--- config.mk ---
export PLATFORM = ihp-sg13g2
export DESIGN_NAME = seq_signed_multiplier_flat
export DESIGN_NICKNAME = d
export VERILOG_FILES = /design/src/rtl/seq_signed_multiplier_if.sv /design/src/rtl/seq_signed_multiplier.sv /design/src/flat_wrapper.sv
export SDC_FILE = /design/constraint.sdc
export NUM_CORES = 1
export LEC_CHECK = 0
export BUFFER_PORTS_ARGS = -buffer_cell sg13g2_buf_4
export CAP_MARGIN = 20
export CORE_ASPECT_RATIO = 0.5
export CORE_UTILIZATION = 55
export DETAILED_ROUTE_END_ITERATION = 10
export GPL_TIMING_DRIVEN = 0
export PLACE_DENSITY = 0.76
export SLEW_MARGIN = 10
export SYNTH_ARGS = -nofsm -noshare
export SYNTH_HDL_FRONTEND = slang
export SYNTH_SLANG_ARGS = --single-unit
export TNS_END_PERCENT = 1
--- constraint.sdc ---
create_clock -name clk -period 5.1 [get_ports clk]
set_clock_uncertainty 0.05 [all_clocks]
set_input_delay 0.51 -clock clk [delete_from_list [all_inputs] [get_ports clk]]
set_output_delay 0.51 -clock clk [all_outputs]
set_load 0.005 [all_outputs]
--- src/rtl/seq_signed_multiplier_if.sv ---
// -----------------------------------------------------------------------------
// seq_signed_multiplier_if
// Handshake and operand/result bundle for seq_signed_multiplier.
//   start        : level request, sampled by the multiplier while idle
//   signed_mode  : 1 = operands are two's complement, 0 = unsigned
//   multiplier   : operand B (W bits)
//   multiplicand : operand A (W bits)
//   product      : 2W-bit result (two's complement in signed mode)
//   magnitude    : 2W-bit absolute value of the result
//   negative     : result is strictly negative
//   done         : result valid (multiplier in FINISH)
//   busy         : multiplication in progress (multiplier in RUN)
// master = requester side, slave = multiplier side.
// -----------------------------------------------------------------------------
interface seq_signed_multiplier_if #(
  parameter int W = 8
) ();
  logic             start;
  logic             signed_mode;
  logic [W-1:0]     multiplier;
  logic [W-1:0]     multiplicand;
  logic [2*W-1:0]   product;
  logic [2*W-1:0]   magnitude;
  logic             negative;
  logic             done;
  logic             busy;

  modport master (
    output start, signed_mode, multiplier, multiplicand,
    input  product, magnitude, negative, done, busy
  );

  modport slave (
    input  start, signed_mode, multiplier, multiplicand,
    output product, magnitude, negative, done, busy
  );
endinterface

--- src/rtl/seq_signed_multiplier.sv ---
// -----------------------------------------------------------------------------
// seq_signed_multiplier
// Sequential shift-add multiplier with selectable signed/unsigned operands.
// Operands are converted to sign/magnitude at load, the magnitudes are
// multiplied one multiplier bit per clock, and the sign is re-applied when the
// result is written. Produces a two's-complement product plus a
// (negative, magnitude) pair for the BCD/display path.
//
// Ports:
//   clk  : system clock, rising edge
//   rst  : asynchronous active-low reset (0 = reset)
//   bus  : seq_signed_multiplier_if.slave (start/done/busy handshake,
//          operands, product/magnitude/negative results)
//
// Parameters:
//   IN_WIDTH : operand width W (W >= 2); product/magnitude are 2W bits.
//
// Optional feature (compile-time macro SEQ_MULT_EARLY_EXIT_EN):
//   When defined, RUN finishes as soon as the remaining multiplier bits are
//   all zero, so latency tracks the highest set bit of |multiplier|.
//   When undefined, latency is always W edges after the load edge.
// -----------------------------------------------------------------------------
module seq_signed_multiplier #(
  parameter int IN_WIDTH = 8
) (
  input  logic                    clk,
  input  logic                    rst,
  seq_signed_multiplier_if.slave  bus
);

  localparam int W  = IN_WIDTH;
  localparam int PW = 2 * W;
  localparam int CW = $clog2(W + 1);

  // Explicit encoding; 2'b11 is illegal and falls back to IDLE.
  typedef enum logic [1:0] {
    ST_IDLE   = 2'b00,
    ST_RUN    = 2'b01,
    ST_FINISH = 2'b10
  } state_e;

  state_e          state_q, state_d;
  logic [PW-1:0]   a_q, a_d;
  logic [W-1:0]    b_q, b_d;
  logic [PW-1:0]   acc_q, acc_d;
  logic [CW-1:0]   cnt_q, cnt_d;
  logic            sign_q, sign_d;
  logic [PW-1:0]   product_q, product_d;
  logic [PW-1:0]   magnitude_q, magnitude_d;
  logic            negative_q, negative_d;

  logic [W-1:0]    abs_mcand;
  logic [W-1:0]    abs_mplier;
  logic [PW-1:0]   acc_final;
  logic            last_iter;
  logic            finish_now;
  logic            res_neg;

  // |x| for the load edge. -2^(W-1) negates to itself, which read as unsigned
  // is exactly 2^(W-1), so no extra bit is needed.
  function automatic logic [W-1:0] abs_op(input logic [W-1:0] x, input logic sm);
    return (sm && x[W-1]) ? -x : x;
  endfunction

  assign abs_mcand  = abs_op(bus.multiplicand, bus.signed_mode);
  assign abs_mplier = abs_op(bus.multiplier, bus.signed_mode);

  // Accumulator value including this edge's conditional add. Both operands are
  // magnitudes < 2^W, so the 2W-bit sum never overflows.
  assign acc_final  = acc_q + (b_q[0] ? a_q : '0);
  assign last_iter  = (cnt_q == CW'(W - 1));
  assign res_neg    = sign_q & (|acc_final);

  // ---------------------------------------------------------------------------
  // Next-state / datapath
  // ---------------------------------------------------------------------------
  always_comb begin
    // NOTE: every variable gets a hold/default value first so no path through
    // the case statement leaves one unassigned, which would infer a latch.
    state_d     = state_q;
    a_d         = a_q;
    b_d         = b_q;
    acc_d       = acc_q;
    cnt_d       = cnt_q;
    sign_d      = sign_q;
    product_d   = product_q;
    magnitude_d = magnitude_q;
    negative_d  = negative_q;
    finish_now  = 1'b0;

    case (state_q)
      ST_IDLE: begin
        if (bus.start) begin
          a_d     = PW'(abs_mcand);
          b_d     = abs_mplier;
          sign_d  = bus.signed_mode &
                    (bus.multiplicand[W-1] ^ bus.multiplier[W-1]);
          acc_d   = '0;
          cnt_d   = '0;
          state_d = ST_RUN;
        end
      end

      ST_RUN: begin
        finish_now = last_iter;
`ifdef SEQ_MULT_EARLY_EXIT_EN
        // With B == 0, b_q[0] is 0 so acc_final already equals acc_q:
        // the early write uses the current accumulator with no add.
        if (b_q == '0) begin
          finish_now = 1'b1;
        end
`endif
        acc_d = acc_final;
        a_d   = a_q << 1;
        b_d   = b_q >> 1;
        cnt_d = cnt_q + CW'(1);
        if (finish_now) begin
          state_d     = ST_FINISH;
          magnitude_d = acc_final;
          negative_d  = res_neg;
          product_d   = res_neg ? -acc_final : acc_final;
        end
      end

      ST_FINISH: begin
        // Held start keeps the result on display; no automatic restart.
        if (!bus.start) begin
          state_d = ST_IDLE;
        end
      end

      default: begin
        state_d = ST_IDLE;
      end
    endcase
  end

  // ---------------------------------------------------------------------------
  // State registers
  // ---------------------------------------------------------------------------
  // NOTE: sequential state uses non-blocking assignments so every register
  // samples its _d value from before the edge, independent of statement order.
  always_ff @(posedge clk or negedge rst) begin
    if (!rst) begin
      state_q     <= ST_IDLE;
      a_q         <= '0;
      b_q         <= '0;
      acc_q       <= '0;
      cnt_q       <= '0;
      sign_q      <= 1'b0;
      product_q   <= '0;
      magnitude_q <= '0;
      negative_q  <= 1'b0;
    end else begin
      state_q     <= state_d;
      a_q         <= a_d;
      b_q         <= b_d;
      acc_q       <= acc_d;
      cnt_q       <= cnt_d;
      sign_q      <= sign_d;
      product_q   <= product_d;
      magnitude_q <= magnitude_d;
      negative_q  <= negative_d;
    end
  end

  // ---------------------------------------------------------------------------
  // Outputs: results are registers; done/busy decode the registered state only.
  // ---------------------------------------------------------------------------
  assign bus.product   = product_q;
  assign bus.magnitude = magnitude_q;
  assign bus.negative  = negative_q;
  assign bus.busy      = (state_q == ST_RUN);
  assign bus.done      = (state_q == ST_FINISH);

endmodule
--- src/flat_wrapper.sv ---
// flat-port wrapper written by rule: the top's interface ports become plain ports
module seq_signed_multiplier_flat 
#(
  parameter int IN_WIDTH = 8
)
  (clk, rst, bus_start, bus_signed_mode, bus_multiplier, bus_multiplicand, bus_product, bus_magnitude, bus_negative, bus_done, bus_busy);
  seq_signed_multiplier_if bus_i ();
  input  logic clk;
  input  logic rst;
  input wire logic [$bits(bus_i.start)-1:0] bus_start;
  input wire logic [$bits(bus_i.signed_mode)-1:0] bus_signed_mode;
  input wire logic [$bits(bus_i.multiplier)-1:0] bus_multiplier;
  input wire logic [$bits(bus_i.multiplicand)-1:0] bus_multiplicand;
  output wire logic [$bits(bus_i.product)-1:0] bus_product;
  output wire logic [$bits(bus_i.magnitude)-1:0] bus_magnitude;
  output wire logic [$bits(bus_i.negative)-1:0] bus_negative;
  output wire logic [$bits(bus_i.done)-1:0] bus_done;
  output wire logic [$bits(bus_i.busy)-1:0] bus_busy;
  assign bus_i.start = bus_start;
  assign bus_i.signed_mode = bus_signed_mode;
  assign bus_i.multiplier = bus_multiplier;
  assign bus_i.multiplicand = bus_multiplicand;
  assign bus_product = bus_i.product;
  assign bus_magnitude = bus_i.magnitude;
  assign bus_negative = bus_i.negative;
  assign bus_done = bus_i.done;
  assign bus_busy = bus_i.busy;
  seq_signed_multiplier #(.IN_WIDTH(IN_WIDTH)) u_core (.clk(clk), .rst(rst), .bus(bus_i));
endmodule
==> results by group, run 1 <==
Timing
  – Final setup violation count: 0
  – Worst-margin pin slew: 0.376 ns
  – F_max: 346 MHz
  – TNS Setup: 0 ns
  – Slew margin rel.: 85.0%
  – RSZ-0062 raised after global routing: no
  – Max Slew Vio Count: 0
  – Fin crit share: 56.7%
  – Minimum clock period: 2.89 ns
  – Hold Fails Final Rpt: 0
  – Max-fanout violation count: 1
  – Final hold slack: 0.237 ns

Critical path
  – Crit path DAT: 3.01 ns
  – Worst Path Required: 5.22 ns
  – Worst setup SP type: register
  – Critical path type: reg2reg
  – CP endpoint kind: register
  – Crit Path Max Fanout: 8

Cells and area
  – Fin nets: 845
  – P&R area growth vs syn: 20.4%
  – # diodes: 0
  – Layout Cells excl Fill: 824
  – Share of post-route cells with drive strength above 1: 9.95%
  – Area of the multi-input gates: 0.00509 mm²
  – Register area: 0.00387 mm²
  – Fillers: 841

Clock tree
  – CTS buffer count: 17
  – TritonCTS clock tree: built
  – Clock Path Buffers: 2
  – CTS Hold Bufs: 0
  – Post-CTS Resized: 0
  – CTS clk-pin slew, worst paths: 0.03 ns
  – Clock Tree Root: buf_8
  – Post CTS Setup Buffer Count: 0
  – CTS HTree Levels: 4
  – Worst-skew pair later-pin latency: 0.30 ns
  – Sink Count: 79

Pwr
  – PD cells: 276 mW/mm²
  – Peak supply drop: 0.00440 V
  – Leak pwr: 408 nW

Synthesis
  – Mapped Nets: 710
  – Top post-synthesis cells by area: dfrbpq_1 40%, o21ai_1 8.1%, nand2_1 6.7%
  – Synth area leader: dfrbpq_1
  – Most common cell in the synthesized netlist: nand2_1
  – Top cell type's share of synthesized area: 39.8%
  – Flops & latches, synth: 79
  – Commonest cells in the synthesized netlist: 90 x nand2_1, 87 x o21ai_1, 79 x dfrbpq_1
  – Synth unique cells: 31
  – Register area share after synthesis: 39.8%
  – Post-Syn Area: 0.00973 mm²
  – Synth warn: 1
  – Top FF cell, synth: dfrbpq_1
  – Syn Inst Count: 690
  – Avg Cell Area, Syn: 14.1 µm²

Drt
  – WL Metal2: 11.1 mm
  – Routed wl Metal4: 1.01 mm
  – Initial DRC count: 404
  – Highest routed layer: Metal4
  – TritonRoute pass-1 iters: 4
  – Antenna Nets Post-Route: 0
  – Via/cell ratio: 6.60
  – Routed wl Metal3: 10.7 mm
  – Drc violations: 0
  – DR vias: 5435
  – Final wirelength: 22.8 mm
  – Drt wl/cell: 27.7 µm

Die
  – Chip Width: 223 µm
  – Core Footprint: 0.0170 mm²
  – # rows: 24
  – Die Ht: 129 µm
  – Tap cells: 0
  – Ports: 55
  – Initial Util: 57.1%
  – Die area: 0.0288 mm²

Global routing
  – Vias in the first global route: 5408
  – Global-route wire length before repair: 36.2 mm
  – Tot GR Track Use: 11.1%
  – Pin count of the biggest net entering global routing: 17
  – Initial antenna violation count: 0
  – Global route total overflow: 0

Placement
  – RePlAce Congestion: 0.481
  – Dpl hpwl: 17.9 mm
  – Placed insts: 806
  – IO buf count: 53

Worst hold path
  – Hold Path Class: reg2reg

Outcome
  – Status: finished with violations
  – Failing checks: max-fanout violations

Job
  – Max-cap violations: 0
==> sequential cells by signal (all words and copies together) (netlist names) <==
register	count
u_core.bus.magnitude	16
u_core.acc_q	16
u_core.a_q	16
u_core.state_q	2
u_core.bus.product	15
u_core.cnt_q	4
u_core.b_q	8
u_core.sign_q	1
u_core.bus.negative	1
==> kinds of logic (layout without fill, tap and decap cells) <==
kind of cell	count (synthesis)	after routing	synth area share [%]
simple gates	257	257	23.1
mux	6	6	1.12
compound gates	190	190	19.9
xor+xnor	55	55	8.21
buf+inv	103	237	7.85
flops	79	79	39.8
==> power by group <==
group,total [mW],internal [mW],switching [mW]
clock network,0.680,0.470,0.210
logic,1.29,0.530,0.762
registers,1.26,1.18,0.0805
==> critical path, stage by stage, from the launching register on <==
cell and delay [ns]:
dfrbpq_1 0.19, buf_2 0.10, buf_1 0.19, buf_2 0.15
buf_1 0.21, buf_1 0.15, buf_1 0.20, buf_1 0.15
buf_1 0.19, buf_1 0.17, buf_1 0.24, nand2_1 0.11
xnor2_1 0.14, xnor2_1 0.19, o21ai_1 0.12, xnor2_1 0.12
o21ai_1 0.09
==> placed cells by master, fill, tap and decap left out, drive strengths merged, types with 17 or more instances in the layout <==
cell type / Yosys / final
nand3: 25 / 25
nor2: 37 / 37
inv: 36 / 37
o21ai: 87 / 87
xor2: 19 / 19
a21oi: 33 / 33
dfrbpq: 79 / 79
and2: 20 / 20
nand2: 90 / 90
buf: 67 / 200
a221oi: 17 / 17
xnor2: 36 / 36
a22oi: 38 / 38
==> stage by stage <==
step	worst slack (ns)	area, µm²	power (mW)	util, %
2_1_floorplan	3.12	9730	2.05	-
3_3_place_gp	2.79	10500	2.42	61.7
3_5_place_dp	2.28	11000	2.54	64.3
4_1_cts	2.24	11700	3.23	68.8
5_1_grt	1.94	11700	3.42	68.8
6_report	2.21	11700	3.24	68.8
==> worst paths after layout <==
check / startpoint / to / slack [ns] / depth (start not counted)
worst max-delay path: u_core.b_q[0] / u_core.bus.product[8] / 2.21 / 16
worst min-delay path: u_core.bus.product[5] / u_core.bus.product[5] / 0.24 / 2
worst max register to register: u_core.b_q[0] / u_core.bus.product[8] / 2.21 / 16
worst min register to register: u_core.bus.product[5] / u_core.bus.product[5] / 0.24 / 2
max in group asynchronous: rst / u_core.bus.product[10] / 3.71 / 5
min in group asynchronous: rst / u_core.acc_q[3] / 0.71 / 3
==> layer usage <==
layer	GRT usage [%]	vias to the layer above
Metal1	-	2714
Metal2	26.4	2537
Metal3	18.4	184
Metal4	0.397	0
Metal5	0	-
==> area by class of cell <==
type | instances | area share, %
Buffer | 67 | 4.85
Inverter | 36 | 1.67
Sequential cell | 79 | 33.0
Clock inverter | 1 | 0.0465
Multi-Input combinational cell | 508 | 43.5
Timing Repair Buffer | 116 | 10.5
Clock buffer | 17 | 6.40
Note: power is estimated with default switching activity, not from simulation.
==> run 2, diff against run 1 <==
clock period = 2.95 ns   (was 5.1 ns; I/O delays follow)
==> results by group, run 2 (same netlist as run 1, synthesis figures left out) <==
Clock tree
  – TritonCTS clock tree: built
  – CTS Hold Bufs: 0
  – Sink Count: 79
  – CTS clk-pin slew, worst paths: 0.03 ns
  – Clock Path Buffers: 2
  – CTS buffer count: 17
  – CTS HTree Levels: 4
  – Clock Tree Root: buf_8
  – Worst-skew pair later-pin latency: 0.30 ns

Critical path
  – Crit path DAT: 2.88 ns
  – Largest delay contributor family on the critical path: simple AND/OR/NAND/NOR gates
  – Worst Path Required: 3.07 ns
  – Buffers & Inverters on Critical Path: 4
  – CP peak stage delay: 0.29 ns
  – Critical path's slowest cell: a221oi_1
  – Cell depth of the worst flop-to-flop path: 14
  – Crit Path Max Fanout: 8
  – CP endpoint kind: register
  – Worst setup SP type: register
  – CP most frequent cell: nand3_1
  – Critical path type: reg2reg
  – Critical R2R Launch: u_core.acc_q[2]
  – R2R setup slack: 0.20 ns
  – Crit-path cells: buf_16 -> buf_1 -> a22oi_1 -> nand3_1 -> a221oi_1 -> or4_1 -> buf_8 -> buf_1 -> a21oi_1 -> or4_1 -> nor4_2 -> nand3_1 -> a21o_1 -> nand3_1
  – R2r endpoint: u_core.bus.product[15]

Cells and area
  – Layout Cells excl Fill: 830
  – Final Util: 69.1%
  – Fillers: 844
  – Share of post-route cells with drive strength above 1: 10.2%
  – Commonest cells after routing, fill and taps aside: 124 x buf_1, 90 x nand2_1, 87 x o21ai_1
  – Fin nets: 851
  – # diodes: 0
  – P&R area growth vs syn: 20.9%
  – Final Cell Area: 0.0118 mm²
  – Most common cell after layout, fill and taps aside: buf_1

Pwr
  – PD cells: 478 mW/mm²
  – Switching Power: 1.83 mW
  – Leak pwr: 404 nW
  – Peak supply drop: 0.00763 V
  – Sw frac: 32.6%
  – Seq pwr share: 38.9%
  – Pint: 3.79 mW
  – Clk pwr share: 20.9%
  – Combinational share of power: 40.2%

Global routing
  – Pin count of the biggest net entering global routing: 17
  – Vias in the first global route: 5408
  – Initial antenna violation count: 0
  – Tot GR Track Use: 11.1%
  – Global route total overflow: 0
  – Global-route wire length before repair: 36.2 mm

Drt
  – Drt wl/cell: 27.8 µm
  – DR vias: 5505
  – Final wirelength: 23.1 mm
  – Drc violations: 0
  – Antenna Nets Post-Route: 0
  – WL Metal2: 11.2 mm
  – Routed wl Metal3: 10.9 mm
  – TritonRoute pass-1 iters: 5
  – Via/cell ratio: 6.63
  – Highest routed layer: Metal5
  – Initial DRC count: 529
  – Routed wl Metal4: 1.07 mm

Die
  – Chip Width: 223 µm
  – Die Ht: 129 µm
  – Core Footprint: 0.0170 mm²
  – Tap cells: 0
  – Ports: 55
  – Die area: 0.0288 mm²
  – # rows: 24
  – Initial Util: 57.1%

Worst hold path
  – Hold path cells: 3
  – Hold Path Class: in2reg
  – HP Start: bus_multiplier[7]
  – Hold EP: u_core.b_q[7]

Timing
  – Fin worst setup slack: 0.195 ns
  – Fin crit share: 93.4%
  – Final setup violation count: 0
  – Minimum clock period: 2.75 ns
  – RSZ-0062 raised after global routing: no
  – Slew margin rel.: 85.0%
  – Worst-margin pin slew: 0.376 ns
  – Max-fanout violation count: 1
  – Hold Fails Final Rpt: 0
  – F_max: 363 MHz
  – Max Slew Vio Count: 0
  – TNS Setup: 0 ns

Placement
  – RePlAce Congestion: 0.481
  – DP Worst Slack: 0.129 ns
  – Placed insts: 806
  – IO buf count: 53
  – Dpl hpwl: 17.9 mm
  – Placed inst area: 0.0110 mm²

Outcome
  – Failing checks: max-fanout violations
  – Status: finished with violations

Job
  – Max-cap violations: 0
==> run 2: cell types whose count changed in the layout (fill, tap and decap cells not counted), sizes merged <==
cell  before  now
buf      200  206
==> run 2: layout make-up <==
type,instances,area (µm²),area share [%]
Timing Repair Buffer,122,1280,10.8
Clock buffer,17,749,6.37
Multi-Input combinational cell,508,5090,43.3
Sequential cell,79,3870,32.9
Inverter,36,196,1.67
Buffer,67,568,4.83
Clock inverter,1,5.44,0.0463
==> run 2: metrics by stage <==
step | total power, mW | hold slack, ns
floorplan | 3.55 | 0.213
global placement | 4.18 | 0.223
detailed placement | 4.38 | 0.229
CTS | 5.58 | 0.130
global route | 5.92 | 0.120
finish | 5.62 | 0.132
==> run 2: per-layer routing <==
metal / GRT usage, % / vias to the layer above
Metal5: 0 / -
Metal4: 0.397 / 8
Metal3: 18.4 / 210
Metal2: 26.4 / 2567
Metal1: - / 2720
==> run 2: worst max-delay path by stage <==
stage | startpoint | end | slack, ns | cells after the start
2_1_floorplan | u_core.acc_q[2] | u_core.bus.product[15] | 0.97 | 12
3_3_place_gp | u_core.b_q[0] | u_core.bus.product[15] | 0.64 | 11
3_5_place_dp | u_core.b_q[0] | u_core.bus.product[8] | 0.13 | 16
4_1_cts | u_core.b_q[0] | u_core.bus.product[8] | 0.09 | 16
5_1_grt | u_core.acc_q[2] | u_core.bus.product[15] | 0.03 | 14
6_report | u_core.acc_q[2] | u_core.bus.product[15] | 0.20 | 14
==> run 2: power groups by stage <==
| stage | registers [mW] | logic [mW] | clock network (mW) |
|---|---|---|---|
| floorplan | 2.16 | 1.39 | 0 |
| global placement | 2.18 | 2.00 | 0 |
| detailed placement | 2.20 | 2.19 | 0 |
| CTS | 2.18 | 2.21 | 1.19 |
| global route | 2.21 | 2.49 | 1.22 |
| finish | 2.19 | 2.26 | 1.18 |
==> run 2: repair_timing <==
item                       CTS  global route
setup buffers                0             6
setup endpoints to repair    0             9
resized for setup            0             3
==> run 2: worst min-delay path, cell delays in order <==
cell     delay [ns]
buf_4          0.07
nand3_1        0.04
o21ai_1        0.04
==> run 3, diff against run 2 <==
CORE_UTILIZATION = 40   (was 55)
PLACE_DENSITY = unset   (was 0.76)
==> results by group, run 3 (same netlist as run 1, synthesis figures left out) <==
Placement
  – DP Worst Slack: 0.0472 ns
  – IO buf count: 53
  – Dpl hpwl: 18.7 mm
  – RePlAce Congestion: 0.494
  – Placed inst area: 0.0110 mm²

Die
  – Chip Width: 256 µm
  – Core Footprint: 0.0233 mm²
  – Ports: 55
  – # rows: 28
  – Initial Util: 41.8%
  – Die area: 0.0371 mm²
  – Tap cells: 0
  – Die Ht: 145 µm

Timing
  – Fin crit share: 95.9%
  – Hold Fails Final Rpt: 0
  – Max Slew Vio Count: 0
  – Fin worst setup slack: 0.120 ns
  – Max-fanout violation count: 1
  – Final setup violation count: 0
  – Worst-margin pin slew: 0.434 ns
  – Slew margin rel.: 82.7%
  – F_max: 353 MHz
  – Minimum clock period: 2.83 ns

Global routing
  – Global Route Metal4 Usage: 0%
  – Most Crowded Layer GR: Metal2
  – Metal2 Track Usage GR: 18.7%
  – Tot GR Track Use: 8.53%
  – Vias in the first global route: 5573
  – Pin count of the biggest net entering global routing: 17
  – Global route total overflow: 0
  – Metal3 Resource Use GR: 15.7%
  – Initial antenna violation count: 0
  – Global-route wire length before repair: 37.0 mm

Critical path
  – CP most frequent cell: nand3_1
  – Buffers & Inverters on Critical Path: 4
  – CP endpoint kind: register
  – CP peak stage delay: 0.38 ns
  – Critical path's slowest cell: a221oi_1
  – Worst Path Required: 3.07 ns
  – Crit path DAT: 2.95 ns
  – Critical path type: reg2reg
  – Crit-path cells: buf_16 -> buf_1 -> a22oi_1 -> nand3_1 -> a221oi_1 -> or4_1 -> buf_8 -> buf_1 -> a21oi_1 -> or4_1 -> nor4_2 -> nand3_1 -> a21o_1 -> nand3_1
  – Crit Path Max Fanout: 8
  – Worst setup SP type: register
  – Largest delay contributor family on the critical path: simple AND/OR/NAND/NOR gates

Drt
  – Drc violations: 0
  – Antenna Nets Post-Route: 0
  – TritonRoute pass-1 iters: 4
  – DR vias: 5401
  – Final wirelength: 23.7 mm
  – Drt wl/cell: 28.6 µm
  – Via/cell ratio: 6.53
  – Initial DRC count: 421

Cells and area
  – Share of post-route cells with drive strength above 1: 10.3%
  – Commonest cells after routing, fill and taps aside: 121 x buf_1, 90 x nand2_1, 87 x o21ai_1
  – Most common cell after layout, fill and taps aside: buf_1
  – # diodes: 0
  – Fin nets: 848
  – Fillers: 1371
  – P&R area growth vs syn: 20.8%
  – Final Cell Area: 0.0118 mm²

Clock tree
  – Sink Count: 79
  – TritonCTS clock tree: built
  – Clock Path Buffers: 2
  – Worst-skew pair later-pin latency: 0.30 ns
  – CTS HTree Levels: 4
  – CTS clk-pin slew, worst paths: 0.03 ns
  – Clock Tree Root: buf_8
  – CTS buffer count: 17

Pwr
  – PD cells: 481 mW/mm²
  – Peak supply drop: 0.00626 V
  – Leak pwr: 788 nW

Job
  – Max-cap violations: 0

Outcome
  – Failing checks: max-fanout violations
  – Status: finished with violations

Worst hold path
  – Hold Path Class: in2reg
==> run 3: cell count changes in the layout (fill, tap and decap cells not counted) <==
cell	change
buf_2	-1
buf_1	-3
buf_8	+1
==> run 3: power by group <==
group | switching, mW | internal (mW)
Sequential | 0.138 | 2.05
Clock | 0.364 | 0.812
Combinational | 1.35 | 0.941
Total | 1.85 | 3.80
==> run 3: worst reg2reg max path, stage by stage (launching register included) <==
cell and delay, ns:
dfrbpq_1 0.20, buf_16 0.09, buf_1 0.13, a22oi_1 0.14
nand3_1 0.25, a221oi_1 0.38, or4_1 0.22, buf_8 0.08
buf_1 0.18, a21oi_1 0.15, or4_1 0.27, nor4_2 0.18
nand3_1 0.19, a21o_1 0.16, nand3_1 0.04
==> run 3: cell type report <==
type | instances | area, µm² | area share, %
Timing Repair Buffer | 119 | 1270 | 10.8
Buffer | 67 | 568 | 4.83
Sequential cell | 79 | 3870 | 32.9
Clock buffer | 17 | 749 | 6.38
Clock inverter | 1 | 5.44 | 0.0463
Multi-Input combinational cell | 508 | 5090 | 43.4
Inverter | 36 | 196 | 1.67
==> run 3: worst paths after layout <==
kind / start / endpoint / slack [ns] / cells past startpoint
max in group asynchronous: rst / u_core.b_q[3] / 1.91 / 4
hold / removal: bus_multiplier[7] / u_core.b_q[7] / 0.14 / 3
setup / recovery: u_core.acc_q[2] / u_core.bus.product[15] / 0.12 / 14
setup reg to reg: u_core.acc_q[2] / u_core.bus.product[15] / 0.12 / 14
hold reg to reg: u_core.bus.product[1] / u_core.bus.product[1] / 0.23 / 2
min in group asynchronous: rst / u_core.bus.magnitude[6] / 0.32 / 2
==> run 3: per-layer routing <==
| layer | part of all wire (%) | wire [µm] |
|---|---|---|
| Metal4 | 2.8 | 667 |
| Metal2 | 46 | 11000 |
| Metal3 | 50 | 11900 |
| Metal5 | 0.22 | 53 |
==> run 3: what timing repair did <==
| action | CTS | global route |
|---|---|---|
| hold buffers | 0 | 0 |
| setup endpoints to repair | 0 | 8 |
| gates resized for setup | 0 | 2 |
| setup buffers | 0 | 3 |
==> run 3: through the flow <==
step | total power, mW | instances | util (%) | setup TNS, ns | hold slack (ns)
finish | 5.65 | 827 | 50.5 | 0 | 0.139
global route | 5.97 | 827 | 50.5 | -0.0235 | 0.134
CTS | 5.61 | 824 | 50.3 | 0 | 0.122
detailed placement | 4.42 | 806 | 47.1 | 0 | 0.229
global placement | 4.23 | 743 | 45.1 | 0 | 0.226
floorplan | 3.55 | 690 | - | 0 | 0.213
